===== config.mk =====
export PLATFORM = asap7
export DESIGN_NAME = unsharp_mask_sched
export DESIGN_NICKNAME = d
export VERILOG_FILES = /design/src/rtl/unsharp_mask_sched.sv
export SDC_FILE = /design/constraint.sdc
export NUM_CORES = 1
export LEC_CHECK = 0
export BUFFER_PORTS_ARGS = -buffer_cell BUFx3_ASAP7_75t_R
export CAP_MARGIN = 40
export CORE_ASPECT_RATIO = 1.5
export CORE_MARGIN = 1
export CORE_UTILIZATION = 57
export CORNER = TC
export CTS_CLUSTER_SIZE = 30
export DETAILED_ROUTE_END_ITERATION = 8
export PLACE_DENSITY = 0.88
export SYNTH_ARGS = -nofsm -noshare
export SYNTH_HDL_FRONTEND = slang
export SYNTH_SLANG_ARGS = --single-unit

===== constraint.sdc =====
# times in ps, capacitances in fF
create_clock -name clk -period 500 [get_ports clk]
set_input_delay 100 -clock clk [delete_from_list [all_inputs] [get_ports clk]]
set_output_delay 100 -clock clk [all_outputs]
set_load 5 [all_outputs]

===== src/rtl/unsharp_mask_sched.sv =====
// Job-level scheduler for the HLS unsharp-mask core (ap_ctrl_hs): runs N frames with host swap windows between them.
// Define UNSHARP_SCHED_PERF_EN to build the per-frame latency counter driving last_cycles.
module unsharp_mask_sched #(
    parameter int               CNT_W          = 8,
    parameter int               TMO_W          = 24,
    parameter logic [TMO_W-1:0] TIMEOUT_CYCLES = 24'd1000000,
    parameter int               PERF_W         = 32
) (
    input  logic              clk,
    input  logic              rst,
    input  logic              job_valid,
    output logic              job_ready,
    input  logic [CNT_W-1:0]  job_count,
    output logic              busy,
    output logic [CNT_W-1:0]  frame_idx,
    output logic              frame_done,
    output logic              job_done,
    output logic              host_mem_en,
    input  logic              host_mem_ack,
    output logic              err_timeout,
    input  logic              err_clr,
    output logic [PERF_W-1:0] last_cycles,
    output logic              ap_start,
    input  logic              ap_done,
    input  logic              ap_ready,
    input  logic              ap_idle
);

    typedef enum logic [2:0] {
        IDLE,
        WAIT_IDLE,
        START,
        RUN,
        SWAP,
        FIN
    } state_t;

    state_t           state;
    state_t           state_nxt;
    logic [CNT_W-1:0] cnt;
    logic [TMO_W-1:0] wd_cnt;
    logic [TMO_W-1:0] wd_inc;
    logic             active;
    logic             frame_cmpl;
    logic             wd_fire;
    logic             last_frame;

    assign active     = (state == START) || (state == RUN);
    // A core that raises ap_ready and ap_done together finishes the frame while still in START.
    assign frame_cmpl = ((state == START) && ap_ready && ap_done) || ((state == RUN) && ap_done);
    assign wd_inc     = (&wd_cnt) ? wd_cnt : wd_cnt + TMO_W'(1);
    assign wd_fire    = (TIMEOUT_CYCLES != '0) && active && !frame_cmpl && (wd_inc == TIMEOUT_CYCLES);
    assign last_frame = (frame_idx == cnt - CNT_W'(1));

    always_ff @(posedge clk or negedge rst) begin
        if (!rst) begin
            state <= IDLE;
        end else begin
            state <= state_nxt;
        end
    end

    always_comb begin
        state_nxt = state;
        case (state)
            IDLE: begin
                if (job_valid) begin
                    state_nxt = (job_count == '0) ? FIN : WAIT_IDLE;
                end
            end
            WAIT_IDLE: begin
                if (ap_idle) begin
                    state_nxt = START;
                end
            end
            START, RUN: begin
                if (frame_cmpl) begin
                    state_nxt = last_frame ? FIN : SWAP;
                end else if (wd_fire) begin
                    state_nxt = FIN;
                end else if ((state == START) && ap_ready) begin
                    state_nxt = RUN;
                end
            end
            SWAP: begin
                if (host_mem_ack) begin
                    state_nxt = WAIT_IDLE;
                end
            end
            FIN: begin
                state_nxt = IDLE;
            end
            default: begin
                state_nxt = IDLE;
            end
        endcase
    end

    // IDLE-owned outputs are masked by rst so asserting reset forces every output low at once.
    always_comb begin
        job_ready   = 1'b0;
        host_mem_en = 1'b0;
        ap_start    = 1'b0;
        job_done    = 1'b0;
        busy        = 1'b1;
        case (state)
            IDLE: begin
                job_ready   = rst;
                host_mem_en = rst;
                busy        = 1'b0;
            end
            START: begin
                ap_start = 1'b1;
            end
            SWAP: begin
                host_mem_en = 1'b1;
            end
            FIN: begin
                job_done = 1'b1;
            end
            default: begin
            end
        endcase
    end

    always_ff @(posedge clk or negedge rst) begin
        if (!rst) begin
            cnt         <= '0;
            frame_idx   <= '0;
            frame_done  <= 1'b0;
            err_timeout <= 1'b0;
            wd_cnt      <= '0;
        end else begin
            frame_done <= frame_cmpl;
            if ((state == IDLE) && job_valid) begin
                cnt       <= job_count;
                frame_idx <= '0;
            end else if ((state == SWAP) && host_mem_ack) begin
                frame_idx <= frame_idx + CNT_W'(1);
            end
            wd_cnt <= active ? wd_inc : '0;
            if (wd_fire) begin
                err_timeout <= 1'b1;
            end else if (err_clr) begin
                err_timeout <= 1'b0;
            end
        end
    end

`ifdef UNSHARP_SCHED_PERF_EN
    logic [PERF_W-1:0] perf_cnt;
    logic [PERF_W-1:0] perf_inc;

    // perf_inc already includes the current cycle, so the ap_done cycle is counted.
    assign perf_inc = (&perf_cnt) ? perf_cnt : perf_cnt + PERF_W'(1);

    always_ff @(posedge clk or negedge rst) begin
        if (!rst) begin
            perf_cnt    <= '0;
            last_cycles <= '0;
        end else begin
            perf_cnt <= active ? perf_inc : '0;
            if (frame_cmpl) begin
                last_cycles <= perf_inc;
            end
        end
    end
`else
    assign last_cycles = '0;
`endif

endmodule


# Word-level counts from Yosys, hierarchy flattened
# Index checks and enable logic that the tools add are counted.
# totals
inputBits	16
reg_bits	45
out_inout_bits	47
# classes
addsub	3
muxes	20
eq_ne	11
reduce_logical	17
# op_table
cell	count
$mux W24	2
$add A24 B1 Y24 const B	1
$eq A24 B20 Y1 const B	1
$reduce_and A24 Y1	1
$mux W3	7
$mux W8	2
$pmux W3 S4	1
$add A8 B1 Y8 const B	1
$eq A8 B8 Y1	1
$logic_not A8 Y1	1
$sub A8 B1 Y8 const B	1
$logic_and A1 B1 Y1	7
$mux W1	7
$eq A3 B2 Y1 const B	2
$eq A3 B3 Y1 const B	2
$ne A2 B2 Y1 const B	3
$ne A4 B4 Y1 const B	1
$reduce_and A4 Y1	1
$reduce_bool A2 Y1	2
$eq A3 B1 Y1 const B	1
$logic_not A3 Y1	1
$logic_or A1 B1 Y1	2
$pmux W1 S2	1
$reduce_or A2 Y1	1
$logic_not A1 Y1	1

# Depth between registers and ports, before layout
# Gate-level depths: netlist (run 1).
# depth
ltp_word	10
mapped_depth	11

# Least setup slack after synthesis (run 1)
# No wires, ideal clock.
# synth_path
kind	reg-to-reg
start	register wd_cnt[0]
end	register state[0]
arrival_time_ps	398.0
required_time_ps	480.3
path_slack_ps	82.3
period_less_slack_ps	417.7
stages_incl_launch_ff	11
cell_sequence	DFFASRHQNx1 > OR5x1 > BUFx6f > OR3x1 > BUFx6f > OR4x2 > XNOR2x2 > AND5x1 > AND5x2 > OR4x1 > AND3x2
# synth_via
elab_chain_len	7
word_cells_on_any_way	10
classes_between	add/sub: 1; eq/ne: 2; mux: 4; reduce/logical: 3
# synth_rtl
element	line	source
start: declaration	41	logic [TMO_W-1:0] wd_cnt;
start signal: assignment	141	wd_cnt <= active ? wd_inc : '0;
$add A24 B1 Y24 or $reduce_and A24 Y1 (tied branches)	51	assign wd_inc = (&wd_cnt) ? wd_cnt : wd_cnt + TMO_W'(1);
$mux W24 *	51	
$eq A24 B20 Y1 *	52	assign wd_fire = (TIMEOUT_CYCLES != '0) && active && !frame_cmpl && (wd_inc == TIMEOUT_CYCLES);
$logic_and A1 B1 Y1 *	52	
$mux W3	79	end else if (wd_fire) begin
$mux W3	77	if (frame_cmpl) begin
$pmux W3 S4	65	case (state)
end signal: assignment	59	state <= state_nxt;
end: declaration	38	state_t state;
# Every way passes the cells marked *; elsewhere a longest branch is shown, timed or not.
# A chain may end at the register's enable or synchronous reset.

# Worst setup path in the final report (run 1)
# Ends and elaborated chain as after synthesis.

==> results of run 1 <==
## critical path: stages, from the launching register on
cell and delay, ps:
DFFASRHQNx1 82, OR5x1 56, OR3x1 70, BUFx3 44, OR4x1 43, OAI21x1 10, AND4x1 35, AND5x2 45
OR4x1 19, AND3x2 27
## stage by stage
| step | util | setup slack (ps) | total power (W) | hold WS, ps | instance area [um2] |
|---|---|---|---|---|---|
| after floorplan | - | 82.3 | 0.000271 | 58.3 | 47.0 |
| after global placement | 0.643 | 66.0 | 0.000286 | 63.5 | 48.3 |
| after detailed placement | 0.643 | 59.2 | 0.000289 | 62.4 | 48.3 |
| after CTS | 0.651 | 53.7 | 0.000336 | 56.0 | 48.9 |
| after global routing | 0.651 | 41.6 | 0.000348 | 53.3 | 48.9 |
| final | 0.651 | 53.5 | 0.000336 | 54.7 | 48.9 |
## logic make-up after synthesis
group                  Yosys count
AO/OA/AOI/OAI                   64
other                            2
buffers and inverters           73
flip-flops                      45
XOR/XNOR                        21
AND/OR/NAND/NOR                116
## cell type report
| class | instances | area, um2 | share of cell area |
|---|---|---|---|
| clock buffer | 7 | 0.510 | 0.0104 |
| sequential | 45 | 17.1 | 0.349 |
| inverter | 26 | 1.14 | 0.0233 |
| timing repair buffer | 32 | 2.80 | 0.0573 |
| tap | 78 | 2.27 | 0.0465 |
| tie | 77 | 3.37 | 0.0689 |
| clock inverter | 1 | 0.0875 | 0.00179 |
| multi-input combinational | 201 | 21.7 | 0.443 |
## layout by cell type (no fill, tap or decap), types with 12 or more instances in the layout
master       count
NAND2x1         13
OR4x1           12
TIELOx1         32
INVx1           26
TIEHIx1         45
OA21x2          22
BUFx3           32
AND3x1          15
NOR2x1          13
OR3x1           17
AND2x2          14
AO21x1          17
DFFASRHQNx1     45
XNOR2x2         13
## routing by layer
layer,up-vias,GRT usage,share of wire
M6,0,0,0
M5,0,0.0330,0.050
M1,1118,-,-
M7,-,0,0
M3,214,0.188,0.55
M2,1617,0.169,0.31
M4,45,0.0186,0.091
## power by group through the flow
stage	clock, W	combinational [W]	sequential [W]
3_5_place_dp	0	0.000166	0.000122
2_1_floorplan	0	0.000163	0.000108
4_1_cts	0.0000498	0.000167	0.000119
6_report	0.0000490	0.000168	0.000120
5_1_grt	0.0000531	0.000174	0.000121
3_3_place_gp	0	0.000165	0.000122
## how the worst min path moves through the flow
stage	from	end	slack [ps]	depth (start not counted)
finish	rst	frame_idx[0]	55	1
CTS	job_count[5]	cnt[5]	56	2
detailed placement	wd_cnt[23]	wd_cnt[23]	62	1
global route	job_count[5]	cnt[5]	53	2
global placement	wd_cnt[23]	wd_cnt[23]	64	1
floorplan	wd_cnt[23]	wd_cnt[23]	58	1
## state kept, by name, summed over array words and instances, names as in the netlist
register     cells
cnt              8
err_timeout      1
frame_done       1
frame_idx        8
state            3
wd_cnt          24
==> out/metrics.cfg, run 1 <==
[synth]
synth_simple_gate_area_frac=0.262
netlist_area_um2=43.8
synth_cell_types=38
ys_warn_count=1
yosysMostFrequentCell=DFFASRHQNx1
synth_area_leaders=DFFASRHQNx1 39%, BUFx2 6.8%, OA21x2 5.1%, XNOR2x2 4.8%, AO21x1 3.4%
synth_top_cell_area_share=0.390
synth-xor-area-share=0.0769
async_reset_ff_frac=1.00
syn_inst=321
synth_comb_area_leader=simple AND/OR/NAND/NOR gates
synth.avg_cell_area_um2=0.136
ys_seq_area_frac=0.390
netlist.top_cell.by_area=DFFASRHQNx1
synth_compound_area_frac=0.156
ys.flop_type=DFFASRHQNx1
synthAdderAreaFrac=0
ys_ff_latch=45
yosys-top-cells-count=45 x DFFASRHQNx1, 41 x BUFx2, 26 x INVx1

[worst_setup_path]
reg2reg_to=state[0]
rrSetupSlack_ps=54
worstSetupStartpoint=wd_cnt[0]
crit_path_end_kind=register
startpoint_type=register
reg2regPathDepth=9
cp_data_arrival_time_ps=487
critPathMaxFanout=13
worstPathRequired_ps=540
r2r-start=wd_cnt[0]
crit_type=register to register
endpoint=state[0]

[power_and_ir_drop]
p_leak_nw=34.4
p_per_area_mw_per_mm2=6880
p_seq_frac=0.356
p_switching_w=0.000153
peakVddDrop_mv=1.87
clockPowerShare=0.146
p_sw_frac=0.456
p_int_w=0.000183
power_frac_comb=0.499

[floorplan]
die_area_um2=117
initial_core_util=0.583
rows=39
io-pin-count=63
die_w_um=9.15
die_height_um=12.7
design.core.area_um2=75.1

[layout]
instances_no_fill=467
antennaDiodeCount=0
fillerInstances=423
area_delta_synth_final_pct=11.7
drive_gt1_frac=0.296
num-nets-final=404

[grt]
grt_usage=0.0840
grt_first_pass_wirelength_um=1300
grt_max_degree=48
grt_pass1_vias=2845
grt_overflow_total=0

[sta]
slew_headroom=0.544
min_period_ps=446
tns_ps=0
drv_slew=0
worstMarginPinSlew_ps=146
period_share=0.893
fmax_mhz=2240
hold_viol=0
clock_skew_ps=5.83
rsz0062_at_grt=no
setup_viol=0

[clock_tree]
cts.sinks=45
clk_latency_ps=56
clockRootBuffer=BUFx2
postCtsSetupRepairBufs=0
cts_buffers=5
cts-htree-levels=2
path_clk_slew_ps=41
cts-resized-gates=0
cts_hold_buf=0
clockBufferDepth=2
cts_tree=done

[routing]
wl_per_cell_um=1.67
m4_length_um=71
drtAntennaViolNets=0
drtIter0Drc=32
routed_wirelength_um=779
route.detailed.drc=0
m2Wirelength_um=241
routed-wl-m3_um=427
via_per_inst=6.41
vias=2994
drt_pass1_iterations=3

[place]
io_buffers=30
dp_cells=459
gp_congestion=0.575
dp_hpwl_um=603

[status]
status=finished clean

[run]
cap_violations=0

[min_path]
hp-class=primary input to asynchronous set/reset pin

(Power assumes the default switching activity.)
==> run 2, diff against run 1 <==
Settings changed: CORE_UTILIZATION 57 to 58, CTS_BUF_LIST from default to BUFx4_ASAP7_75t_R BUFx8_ASAP7_75t_R, PLACE_DENSITY 0.88 to 0.9.
==> run 2 against run 1 <==
  * Register-to-register slack got worse by 10 ps
  * Count of clock-buffer cells in the layout did not move
  * Cell area rose by 0.72%
  * Critical path depth did not move
  * Setup slack got worse by 10 ps
  * Global-route usage rose by 0.20 points
  * Die area fell by 1.4%
  * Cell count rose by 0.21%
  * Via count did not move
  * Non-clock buffer count rose by 1
  * First-iteration DRC count fell by 34%
==> out/metrics.cfg, run 2 (synthesis gave the netlist of run 1 again) <==
[status]
status=finished clean  ; unchanged

[min_path]
hp-class=primary input to asynchronous set/reset pin  ; unchanged

[sta]
fin_hold_ws_ps=55.0  ; was 54.7 ps
min_period_ps=457  ; was 446 ps
clock_skew_ps=3.71  ; was 5.83 ps
setup_viol=0  ; unchanged
fmax_mhz=2190  ; was 2240 MHz
drv_slew=0  ; unchanged
period_share=0.913  ; was 0.893
hold_viol=0  ; unchanged
slew_headroom=0.538  ; was 0.544
tns_ps=0  ; unchanged
rsz0062_at_grt=no  ; unchanged
worstMarginPinSlew_ps=148  ; was 146 ps

[clock_tree]
path_clk_slew_ps=25  ; was 41 ps
cts-resized-gates=0  ; unchanged
postCtsSetupRepairBufs=0  ; unchanged
cts-htree-levels=2  ; unchanged
cts.sinks=45  ; unchanged
cts_hold_buf=0  ; unchanged
clockRootBuffer=BUFx4  ; was BUFx2
cts_tree=done  ; unchanged
clockBufferDepth=2  ; unchanged
cts_buffers=5  ; unchanged
clk_latency_ps=57  ; was 56 ps

[routing]
m4_length_um=68  ; was 71 um
vias=2994  ; unchanged
routed_wirelength_um=787  ; was 779 um
via_per_inst=6.40  ; was 6.41
routed-wl-m3_um=446  ; was 427 um
drt_pass1_iterations=3  ; unchanged
drtAntennaViolNets=0  ; unchanged
route.detailed.drc=0  ; unchanged
drtIter0Drc=21  ; was 32
m2Wirelength_um=227  ; was 241 um
wl_per_cell_um=1.68  ; was 1.67 um

[floorplan]
die_height_um=12.6  ; was 12.7 um
design.core.area_um2=73.9  ; was 75.1 um2
io-pin-count=63  ; unchanged
rows=39  ; unchanged
die_w_um=9.09  ; was 9.15 um
die_area_um2=115  ; was 117 um2
initial_core_util=0.592  ; was 0.583

[place]
gp_congestion=0.567  ; was 0.575
postPlaceCellArea_um2=48.4  ; was 48.3 um2
dp_hpwl_um=616  ; was 603 um
io_buffers=30  ; unchanged

[power_and_ir_drop]
p_switching_w=0.000153  ; about the same
p_sw_frac=0.437  ; was 0.456
p_per_area_mw_per_mm2=7130  ; was 6880 mW/mm2
p_int_w=0.000198  ; was 0.000183 W
power_frac_comb=0.477  ; was 0.499
p_seq_frac=0.344  ; was 0.356
peakVddDrop_mv=1.62  ; was 1.87 mV
p_leak_nw=35.1  ; was 34.4 nW
clockPowerShare=0.179  ; was 0.146

[worst_setup_path]
cp_data_arrival_time_ps=498  ; was 487 ps
worstPathRequired_ps=541  ; was 540 ps
rrSetupSlack_ps=43  ; was 54 ps
critPathMaxFanout=15  ; was 13
crit_type=register to register  ; unchanged
crit_path_end_kind=register  ; unchanged
startpoint_type=register  ; unchanged

[layout]
fillerInstances=408  ; was 423
top_regs=wd_cnt: 24 flops, cnt: 8 flops, frame_idx: 8 flops  ; unchanged
drive_gt1_frac=0.297  ; was 0.296
most-common-layout-cells=45 x DFFASRHQNx1, 45 x TIEHIx1, 33 x BUFx3  ; was 45 x DFFASRHQNx1, 45 x TIEHIx1, 32 x TIELOx1, 32 x BUFx3, 26 x INVx1
num-nets-final=405  ; was 404
antennaDiodeCount=0  ; unchanged
area_delta_synth_final_pct=12.5  ; was 11.7%
fin_area_um2=49.2  ; was 48.9 um2
max_flop_register=wd_cnt  ; unchanged
largest_register_ffs=24  ; unchanged

[grt]
grt_max_degree=48  ; unchanged
grt_usage=0.0860  ; was 0.0840
grt_pass1_vias=2797  ; was 2845
grt_overflow_total=0  ; unchanged
grt_first_pass_wirelength_um=1270  ; was 1300 um

[run]
cap_violations=0  ; unchanged

## run 2: final timing paths
| kind | startpoint | to | cells after the start |
|---|---|---|---|
| max | wd_cnt[0] | state[0] | 9 |
| min | rst | cnt[0] | 1 |
| max reg2reg | wd_cnt[0] | state[0] | 9 |
| min reg2reg | wd_cnt[23] | wd_cnt[23] | 1 |
| max in group asynchronous | rst | wd_cnt[13] | 1 |
| min in group clk | job_count[3] | cnt[3] | 2 |
## run 2: power by group through the flow
| stage | registers (W) | clock network (W) | logic (W) |
|---|---|---|---|
| final | 0.000121 | 0.0000628 | 0.000167 |
| after detailed placement | 0.000123 | 0 | 0.000166 |
| after global routing | 0.000122 | 0.0000664 | 0.000174 |
| after global placement | 0.000122 | 0 | 0.000164 |
| after CTS | 0.000120 | 0.0000636 | 0.000166 |
| after floorplan | 0.000108 | 0 | 0.000163 |
## run 2: stage by stage
stage               std cells  power (W)  setup WS, ps   util
floorplan                 396   0.000271          82.3      -
global placement          460   0.000286          60.0  0.654
detailed placement        460   0.000288          51.3  0.654
CTS                       468   0.000350          48.4  0.666
global route              468   0.000362          27.6  0.666
finish                    468   0.000351          43.4  0.666
## run 2: critical path: stages, from the launching register on
cell	delay [ps]
DFFASRHQNx1	78
OR5x1	57
OR3x1	72
BUFx3	43
NOR3x1	48
NOR2x1	30
NOR2x1	20
AND5x2	42
OR4x1	19
AND3x2	27
## run 2: layout make-up
type	instances	area, um2	share of cell area
flip-flops and latches	45	17.1	0.346
clock inverters	1	0.0729	0.00148
multi-input cells	201	21.7	0.440
tie cells	77	3.37	0.0684
inverters	26	1.14	0.0231
repair buffers	33	2.89	0.0586
well taps	78	2.27	0.0462
clock buffers	7	0.787	0.0160
## run 2: layer usage
metal / vias up / part of all wire / GRT usage
M7: - / 0 / 0
M6: 0 / 0 / 0
M5: 0 / 0.056 / 0.0383
M4: 54 / 0.086 / 0.0213
M3: 203 / 0.57 / 0.195
M2: 1617 / 0.29 / 0.161
M1: 1120 / - / -
==> run 3, diff against run 2 <==
Settings changed: ABC_AREA from default to 1, CORE_UTILIZATION 58 to 59.
==> run 3 against run 2 <==
  * Global-route usage rose by 1.5 points
  * Maximum frequency grew 7.9%
  * Core utilization rose by 1.1 points
  * Setup slack better by 33 ps
  * Clock power shrank 10%
  * Via count is 17% higher
  * Largest power group unchanged
  * Clock skew rose by 0.73 ps
  * Non-clock buffer count unchanged
  * Cell count rose by 24%
  * Total power increased by 12%
==> out/metrics.cfg, run 3 <==
[routing]
wl_per_cell_um=1.70  ; was 1.68 um
routed_wirelength_um=992  ; was 787 um
drt_pass1_iterations=4  ; was 3
drtAntennaViolNets=0  ; unchanged
vias=3512  ; was 2994
drtIter0Drc=49  ; was 21
route.detailed.drc=0  ; unchanged
via_per_inst=6.03  ; was 6.40

[floorplan]
initial_core_util=0.600  ; was 0.592
die_height_um=13.4  ; was 12.6 um
rows=42  ; was 39
design.core.area_um2=85.7  ; was 73.9 um2
die_w_um=9.62  ; was 9.09 um
io-pin-count=63  ; unchanged
die_area_um2=129  ; was 115 um2

[synth]
syn_inst=419  ; was 321
netlist_area_um2=51.4  ; was 43.8 um2
synth_top_cell_area_share=0.332  ; was 0.390
async_reset_ff_frac=1.00  ; unchanged
yosys-top-cells-count=77 x NOR2x1, 50 x NAND2x1, 47 x INVx1  ; was 45 x DFFASRHQNx1, 41 x BUFx2, 26 x INVx1
ys_warn_count=1  ; unchanged
yosysMostFrequentCell=NOR2x1  ; was DFFASRHQNx1
ys_ff_latch=45  ; unchanged
ys_seq_area_frac=0.332  ; was 0.390
synth_cell_types=30  ; was 38
netlist.top_cell.by_area=DFFASRHQNx1  ; unchanged
ys.flop_type=DFFASRHQNx1  ; unchanged
synth.avg_cell_area_um2=0.123  ; was 0.136 um2
synth_area_leaders=DFFASRHQNx1 33%, NOR2x1 13%, NAND2x1 8.5%, OAI21x1 5.4%, BUFx2 5.2%  ; was DFFASRHQNx1 39%, BUFx2 6.8%, OA21x2 5.1%, XNOR2x2 4.8%, AO21x1 3.4%

[worst_setup_path]
crit_family=simple AND/OR/NAND/NOR gates  ; unchanged
worst_path_largest_cell_delay_ps=87  ; was 78 ps
cp_data_arrival_time_ps=464  ; was 498 ps
crit_chain=NOR2x2, NAND2x2, NOR2x2, NAND2x2, NOR2x2, NOR2x1, NAND2x1, NOR2x1, NAND2x1, NOR2x1, AOI21x1, AOI21x1, NAND2x1, NAND2x1  ; was OR5x1, OR3x1, BUFx3, NOR3x1, NOR2x1, NOR2x1, AND5x2, OR4x1, AND3x2
crit_path_end_kind=register  ; unchanged
startpoint_type=register  ; unchanged
critPathMaxFanout=10  ; was 15
crit_type=register to register  ; unchanged
worstPathRequired_ps=541  ; about the same
crit_buf_inv=0  ; was 1
path_common_cell=NAND2x1  ; was NOR2x1
slowest_stage=DFFASRHQNx1  ; unchanged

[layout]
most-common-layout-cells=77 x NOR2x1, 50 x NAND2x1, 47 x INVx1  ; was 45 x DFFASRHQNx1, 45 x TIEHIx1, 33 x BUFx3
antennaDiodeCount=0  ; unchanged
top_regs=wd_cnt: 24 flops, cnt: 8 flops, frame_idx: 8 flops  ; unchanged
num-nets-final=513  ; was 405
layout_commonest_cell=NOR2x1
drive_gt1_frac=0.207  ; was 0.297
largest_register_ffs=24  ; unchanged
max_flop_register=wd_cnt  ; unchanged
instances_no_fill=582  ; was 468
area_delta_synth_final_pct=12.9  ; was 12.5%

[sta]
fmax_mhz=2360  ; was 2190 MHz
worstMarginPinSlew_ps=163  ; was 148 ps
tns_ps=0  ; unchanged
min_period_ps=423  ; was 457 ps
period_share=0.846  ; was 0.913
hold_viol=0  ; unchanged
fin_hold_ws_ps=45.2  ; was 55.0 ps
slew_headroom=0.489  ; was 0.538
setup_viol=0  ; unchanged
clock_skew_ps=4.44  ; was 3.71 ps
rsz0062_at_grt=no  ; unchanged
drv_slew=0  ; unchanged

[clock_tree]
cts.sinks=45  ; unchanged
cts_buffers=5  ; unchanged
cts-resized-gates=0  ; unchanged
clockBufferDepth=2  ; unchanged
postCtsSetupRepairBufs=0  ; unchanged
cts_hold_buf=0  ; unchanged
clk_latency_ps=59  ; was 57 ps
cts-htree-levels=2  ; unchanged
cts_tree=done  ; unchanged
clockRootBuffer=BUFx4  ; unchanged
path_clk_slew_ps=27  ; was 25 ps

[grt]
grt_pass1_vias=3468  ; was 2797
grt_overflow_total=0  ; unchanged
grt_usage=0.101  ; was 0.0860
grt_first_pass_wirelength_um=1610  ; was 1270 um
grt_max_degree=46  ; was 48

[place]
dp_hpwl_um=842  ; was 616 um
io_buffers=30  ; unchanged
dp_cells=574  ; was 460
gp_congestion=0.588  ; was 0.567

[min_path]
hp-class=primary input to register  ; was primary input to asynchronous set/reset pin

[power_and_ir_drop]
p_per_area_mw_per_mm2=6760  ; was 7130 mW/mm2
peakVddDrop_mv=1.98  ; was 1.62 mV
p_leak_nw=40.4  ; was 35.1 nW
finalPower_w=0.000392  ; was 0.000351 W

[run]
cap_violations=0  ; unchanged

[status]
status=finished clean  ; unchanged

-- run 3: cell types whose count changed after synthesis, moves of 9 or more --
cell / before / now
NOR2x1: 13 / 77
NAND2x1: 13 / 50
INVx1: 26 / 47
OAI21x1: 9 / 24
OR3x1: 17 / 2
OA21x2: 22 / 8
AOI21x1: 8 / 19
AND2x2: 14 / 23
-- run 3: kinds of logic (layout without fill, tap and decap cells) --
family / count (synthesis) / in the layout / synth area share
xor gates and xnor gates: 15 / 15 / 0.0468
buffers and inverters: 85 / 89 / 0.0935
AOI/OAI and AO/OA: 72 / 72 / 0.155
and+or+nand+nor: 200 / 200 / 0.371
DFF: 45 / 45 / 0.332
other: 2 / 77 / 0.00170
-- run 3: area by class of cell --
| type | instances | area, um2 |
|---|---|---|
| flip-flops and latches | 45 | 17.1 |
| repair buffers | 33 | 2.89 |
| fillers | 463 | 27.7 |
| well taps | 84 | 2.45 |
| clock buffers | 5 | 0.510 |
| clock inverters | 3 | 0.204 |
| multi-input cells | 287 | 29.5 |
| tie cells | 77 | 3.37 |
| inverters | 48 | 2.11 |
-- run 3: final timing paths --
check                             from     endpoint  slack [ps]  cells after the start
max in group asynchronous          rst       cnt[6]         382                      2
max                          wd_cnt[4]     state[0]          77                     14
min reg2reg                err_timeout  err_timeout          58                      1
min in group asynchronous          rst   wd_cnt[14]          66                      2
max reg2reg                  wd_cnt[4]     state[0]          77                     14
min                            err_clr  err_timeout          45                      2
-- run 3: per-layer routing --
metal,global-route usage,share of wire,routed length (um)
M5,0.0381,0.047,47
M2,0.175,0.28,274
M7,0,0,0
M3,0.242,0.59,590
M6,0,0,0
M4,0.0270,0.081,80
-- run 3: report_power, final --
part           switching [W]  total (W)  internal (W)
logic               0.000125   0.000215     0.0000899
clock network      0.0000361  0.0000564     0.0000204
registers          0.0000221   0.000121     0.0000987
total               0.000183   0.000392      0.000209
-- run 3: through the flow --
| stage | util | cell area, um2 | worst slack [ps] |
|---|---|---|---|
| finish | 0.677 | 58.1 | 76.8 |
| global route | 0.677 | 58.1 | 60.4 |
| CTS | 0.677 | 58.1 | 80.3 |
| detailed placement | 0.669 | 57.4 | 84.3 |
| global placement | 0.669 | 57.4 | 90.9 |
| floorplan | - | 54.7 | 115 |
